### src/rtl/filter_feeder.sv
// filter_feeder: buffers host samples in a small FIFO and replays them to the
// 3-tap product filter as single-cycle smp_en strobes. Strobes are separated by
// at least GAP idle cycles so the filter's stop/go FSM can re-arm between samples.
// Optional feature: define FEEDER_DEDUP_EN to silently drop a queued sample equal
// to the last one strobed.
module filter_feeder #(
    parameter  int DATA_W = 8,
    parameter  int DEPTH  = 8,
    parameter  int GAP    = 1,
    localparam int ADDR_W = $clog2(DEPTH)
) (
    input  logic              clk,
    input  logic              rst,
    input  logic [DATA_W-1:0] host_data,
    input  logic              host_valid,
    output logic              host_ready,
    output logic [DATA_W-1:0] smp_data,
    output logic              smp_en,
    output logic [ADDR_W:0]   level,
    output logic              busy
);

    typedef enum logic [1:0] {
        IDLE = 2'd0,
        SEND = 2'd1,
        WAIT = 2'd2
    } state_t;

    localparam logic [ADDR_W:0] FULL_LEVEL = (ADDR_W + 1)'(DEPTH);
    localparam logic [7:0]      GAP_RELOAD = 8'(GAP - 1);

    // FIFO storage; read asynchronously so the head is visible in the issue cycle
    logic [DATA_W-1:0] mem [DEPTH];

    logic [ADDR_W-1:0] head_reg;
    logic [ADDR_W-1:0] tail_reg;
    logic [ADDR_W:0]   count_reg;
    logic [DATA_W-1:0] head_data;

    state_t            state_reg;
    state_t            state_next;
    logic [7:0]        gap_cnt_reg;
    logic [7:0]        gap_cnt_next;
    logic              smp_en_next;
    logic [DATA_W-1:0] smp_data_next;

    logic push;
    logic pop;
    logic issue_pt;
    logic dup;

    assign head_data  = mem[head_reg];
    assign host_ready = (count_reg != FULL_LEVEL);
    assign push       = host_valid & host_ready;
    assign level      = count_reg;
    assign busy       = (state_reg != IDLE) | (count_reg != '0);

`ifdef FEEDER_DEDUP_EN
    logic [DATA_W-1:0] last_sent_reg;
    logic              last_vld_reg;

    // A queued sample matching the previous strobe is dropped instead of sent
    assign dup = last_vld_reg && (head_data == last_sent_reg);

    // Remember the value of the most recent strobe
    always_ff @(posedge clk or posedge rst) begin
        if (rst) begin
            last_sent_reg <= '0;
            last_vld_reg  <= 1'b0;
        end else if (smp_en_next) begin
            last_sent_reg <= smp_data_next;
            last_vld_reg  <= 1'b1;
        end
    end
`else
    assign dup = 1'b0;
`endif

    // Sample storage write at the tail; contents need no reset
    always_ff @(posedge clk) begin
        if (push) begin
            mem[tail_reg] <= host_data;
        end
    end

    // FIFO pointers and occupancy; simultaneous push and pop leaves level unchanged
    always_ff @(posedge clk or posedge rst) begin
        if (rst) begin
            head_reg  <= '0;
            tail_reg  <= '0;
            count_reg <= '0;
        end else begin
            if (push) begin
                tail_reg <= tail_reg + 1'b1;
            end
            if (pop) begin
                head_reg <= head_reg + 1'b1;
            end
            case ({push, pop})
                2'b10:   count_reg <= count_reg + 1'b1;
                2'b01:   count_reg <= count_reg - 1'b1;
                default: count_reg <= count_reg;
            endcase
        end
    end

    // Strobe FSM next-state: issue, hold the strobe one cycle, then count out the gap
    always_comb begin
        state_next    = state_reg;
        gap_cnt_next  = gap_cnt_reg;
        smp_en_next   = 1'b0;
        smp_data_next = smp_data;
        pop           = 1'b0;
        issue_pt      = 1'b0;

        case (state_reg)
            IDLE: begin
                issue_pt = (count_reg != '0);
            end
            SEND: begin
                state_next   = WAIT;
                gap_cnt_next = GAP_RELOAD;
            end
            WAIT: begin
                if (gap_cnt_reg != 8'd0) begin
                    gap_cnt_next = gap_cnt_reg - 8'd1;
                end else if (count_reg != '0) begin
                    issue_pt = 1'b1;
                end else begin
                    state_next = IDLE;
                end
            end
            default: begin
                state_next = IDLE;
            end
        endcase

        // A duplicate is popped silently and the FSM stays at the issue point
        if (issue_pt) begin
            pop = 1'b1;
            if (!dup) begin
                smp_en_next   = 1'b1;
                smp_data_next = head_data;
                state_next    = SEND;
            end
        end
    end

    // FSM state and registered strobe outputs
    always_ff @(posedge clk or posedge rst) begin
        if (rst) begin
            state_reg   <= IDLE;
            gap_cnt_reg <= 8'd0;
            smp_en      <= 1'b0;
            smp_data    <= '0;
        end else begin
            state_reg   <= state_next;
            gap_cnt_reg <= gap_cnt_next;
            smp_en      <= smp_en_next;
            smp_data    <= smp_data_next;
        end
    end

endmodule

### config.mk
export PLATFORM = ihp-sg13g2
export DESIGN_NAME = filter_feeder
export DESIGN_NICKNAME = d
export VERILOG_FILES = /design/src/rtl/filter_feeder.sv
export SDC_FILE = /design/constraint.sdc
export NUM_CORES = 1
export LEC_CHECK = 0
export ABC_AREA = 1
export BUFFER_PORTS_ARGS = -buffer_cell sg13g2_buf_2
export CELL_PAD_IN_SITES_DETAIL_PLACEMENT = 0
export CELL_PAD_IN_SITES_GLOBAL_PLACEMENT = 2
export CORE_MARGIN = 25
export CORE_UTILIZATION = 35
export CTS_CLUSTER_SIZE = 6
export DETAILED_ROUTE_END_ITERATION = 16
export PLACE_DENSITY_LB_ADDON = 0.08
export SETUP_SLACK_MARGIN = 0.2
export SYNTH_ARGS = -nofsm -noshare
export SYNTH_HDL_FRONTEND = slang
export SYNTH_SLANG_ARGS = --single-unit
### constraint.sdc
create_clock -name clk -period 1.1 [get_ports clk]
set_clock_uncertainty 0.05 [all_clocks]
set_input_delay 0.22 -clock clk [delete_from_list [all_inputs] [get_ports clk]]
set_output_delay 0.22 -clock clk [all_outputs]
set_load 0.05 [all_outputs]
==> run summary <==
The run finished, with violations left. Summed over its instances, the top area cell type makes up 59.0% of the synthesized netlist area. For the critical path arrival, the log shows 1.37 ns.

The post-route clock period utilization came out at 114%. TritonCTS built the clock tree. The number of warnings issued by yosys is 1. The height of the die is 199 um.

The average wire per standard cell was 22.2 um; the worst hold slack after final layout was 0.110 ns. Summed over all cells, the static leakage comes to 719 nW. In this run the critical register-to-register path is launched from level[1]$_DFFE_PP0P_. Type of the most critical hold path: in2async. For the number of max-cap violations, the log shows 0. For this configuration, the core starts out at a cell density of 36.4%. The run gives 0 as the initial antenna violation count. The first global-routing pass estimated 23200 um of wire. The post-route minimum period was 1.25 ns; the number of buffers created by CTS was 17. The die span in x is 199 um, and the number of pins with negative max-slew slack in the final report is 0. The smallest setup slack after layout is -0.154 ns. Relative to the synthesized area, the layout overhead comes to 44.4%. The post-route netlist has 29.0% of its cells at a drive strength greater than 1.

Along the worst path, the maximum fanout reaches 7. Setup repair after global routing could not meet its margin everywhere. 0 antenna diodes ended up in the layout. The pin slew with the least headroom to its limit was 0.248 ns.

Critical path class: reg2reg. In the routed design, unresolved DRC markers number 0. In this run the tightest slew margin relative to its limit is 90.1%.

The layout has 1199 filler cells. The count of input and output buffers is 25. Setup slack on the worst reg-to-reg path comes out at -0.15 ns. Routability-driven placement finished with a final weighted congestion of 0.491.

The number of failing hold endpoints at the final stage came out at 0. Summed over all layers, the global routing overflow is 0. STA classifies the critical path endpoint as a flip-flop.

I/O pin total: 26. The library cells used most frequently in the layout, excluding fill and tap cells, are 83 x sg13g2_buf_1, 76 x sg13g2_dfrbpq_1, 73 x sg13g2_o21ai_1. In this run the deepest clock path goes through 2 buffers.

The maximum vdd drop came out at 32.7 mV. At the worst endpoint, the required time is 1.22 ns. The flip-flop count of the largest register after layout is 64, and the number of cells produced by synthesis is 429. The area enclosed by the die boundary is 0.0394 mm2.

Entering global routing, the biggest net connects 17 pins. The core region is 0.0212 mm2. Sequential elements use 59.0% of the synthesized area. The startpoint kind of the worst setup timing path was a flip-flop. Based on the critical path, the design can be clocked at up to 0.798 GHz. Setup violations remaining at the end of the flow were counted as 83. The count of clock tree sinks was 93. The tools report the via count of the first global-routing pass as 3663. Summed over all nets, the half-perimeter wirelength after detailed placement is 10800 um. The routed wire length came out at 14700 um. The checks that failed: max-fanout violations, negative setup slack.

For this block, the via count after detailed routing is 3465. The library cell used most frequently in the layout, excluding fill and tap cells, is sg13g2_buf_1. For the utilization after layout, the log shows 52.5%. For this run, the detailed router's first-pass iteration total came to 4.

Clock input transition at the sequential cells of the worst setup and hold paths: 0.03 ns. The logs give 0.30 ns for the later-pin clock latency in the skew report and 1 for the max-fanout violation count. In this run the cell area of the synthesized design comes to 0.00772 mm2.

Once detail routing completed, the nets flagged for antenna violations numbered 0. The H-tree generated during clock tree synthesis spans 4 levels. In this run, the number of DRC markers left after iteration 0 of detailed routing was 101. Cell type with the largest total area after synthesis: sg13g2_dfrbpq_1.

The tools report the number of rows in the core area as 38. Synthesis instantiated 29 different standard cells from the library. The flow inserted 0 tap cells. Measured in cells, the most critical reg-to-reg path has a length of 10.

Across every metal layer, demand over resource in global routing totals 5.23%. In the routed layout, each cell is associated on average with a via count of 5.24. Yosys attributes the largest share of cell area to sg13g2_dfrbpq_1 59%, sg13g2_o21ai_1 8.6%, sg13g2_nand2_1 7.5%.

In this run the critical register-to-register path is captured at level[2]$_DFFE_PP0P_. The tools report the root cell of the clock tree as sg13g2_buf_8. The synthesized flop and latch total was 93. The total number of nets in the final design was 659; the power density over the cells was 1440 mW/mm2.

The average instance area after synthesis was 18.0 um2.
-- cells by family after synthesis --
group	count (synthesis)	synth area share, %
and+or+nand+nor	147	15.7
xor gates and xnor gates	8	1.50
DFF	93	59.0
buffers and inverters	49	4.84
muxes	15	3.53
AOI/OAI and AO/OA	116	15.4
other	1	0.0940
-- worst max path at each step --
stage	from	endpoint	cells after the start
CTS	level[0]$_DFFE_PP0P_	busy	4
floorplan	level[0]$_DFFE_PP0P_	level[3]$_DFFE_PP0P_	13
global placement	level[1]$_DFFE_PP0P_	level[3]$_DFFE_PP0P_	12
global route	level[1]$_DFFE_PP0P_	level[2]$_DFFE_PP0P_	10
finish	level[1]$_DFFE_PP0P_	level[2]$_DFFE_PP0P_	10
detailed placement	level[1]$_DFFE_PP0P_	level[3]$_DFFE_PP0P_	12
-- synthesized netlist by cell type --
cell type and n:
sg13g2_inv_1 25, sg13g2_nor4_1 2, sg13g2_buf_4 5, sg13g2_nor2b_2 1, sg13g2_inv_2 5, sg13g2_nand2b_1 12, sg13g2_a21o_1 12, sg13g2_nor3_1 6
sg13g2_tiehi 1, sg13g2_buf_2 7, sg13g2_dfrbpq_1 93, sg13g2_xnor2_1 7, sg13g2_inv_8 1, sg13g2_inv_4 1, sg13g2_buf_1 5, sg13g2_a21oi_2 1
sg13g2_nand4_1 1, sg13g2_nor2_1 13, sg13g2_xor2_1 1, sg13g2_nor2_2 4, sg13g2_nand3_1 12, sg13g2_mux2_1 15, sg13g2_a21oi_1 11, sg13g2_o21ai_1 73
sg13g2_nor2b_1 1, sg13g2_nand2_2 15, sg13g2_nand2_1 80, sg13g2_a221oi_1 14, sg13g2_a22oi_1 5
-- through the flow --
step | total power (W) | instances | setup TNS [ns] | instance area, um2 | setup slack [ns]
floorplan | 0.00982 | 492 | -30.11 | 8340 | -0.590
global placement | 0.0113 | 591 | -5.36 | 9190 | -0.192
detailed placement | 0.0114 | 591 | -7.08 | 9190 | -0.221
CTS | 0.0159 | 648 | -3.59 | 10900 | -0.184
global route | 0.0169 | 661 | -14.26 | 11200 | -0.256
finish | 0.0160 | 661 | -6.30 | 11200 | -0.154
-- area by class of cell --
type	count	area [um2]	area share, %
tie cells	64	464	4.17
inverters	32	238	2.13
repair buffers	154	2040	18.3
clock inverters	3	16.3	0.146
clock buffers	29	836	7.50
multi-input cells	286	2960	26.6
flip-flops and latches	93	4590	41.1
-- worst max-delay path: stages (launching register included) --
cell and delay, ns:
sg13g2_dfrbpq_2 0.22, sg13g2_inv_8 0.03, sg13g2_nand4_1 0.14, sg13g2_nand2_2 0.09, sg13g2_nand3_1 0.11, sg13g2_buf_8 0.11, sg13g2_nor2_2 0.07, sg13g2_a21oi_2 0.05
sg13g2_buf_2 0.09, sg13g2_xnor2_1 0.09, sg13g2_a22oi_1 0.07
-- where the power goes --
part	switching (W)	internal (W)
Combinational	0.00262	0.00284
Clock	0.00108	0.00231
Sequential	0.000567	0.00660
Total	0.00427	0.0118
-- metal layers --
layer | wire (um) | global-route usage, % | share of wire [%] | vias to the layer above
Metal5 | 0 | 0 | 0 | -
Metal4 | 121 | 0 | 0.82 | 0
Metal3 | 6750 | 8.85 | 46 | 26
Metal2 | 7830 | 12.4 | 53 | 1511
Metal1 | - | - | - | 1928
-- repair_timing --
item | CTS | global route
hold buffers | 0 | 0
hold endpoints to repair | 0 | 0
pin swaps | 14 | 8
endpoints found under the setup margin | 104 | 106
gates resized for setup | 95 | 42
setup buffers | 25 | 13
Power figures use the tool's default switching activity.
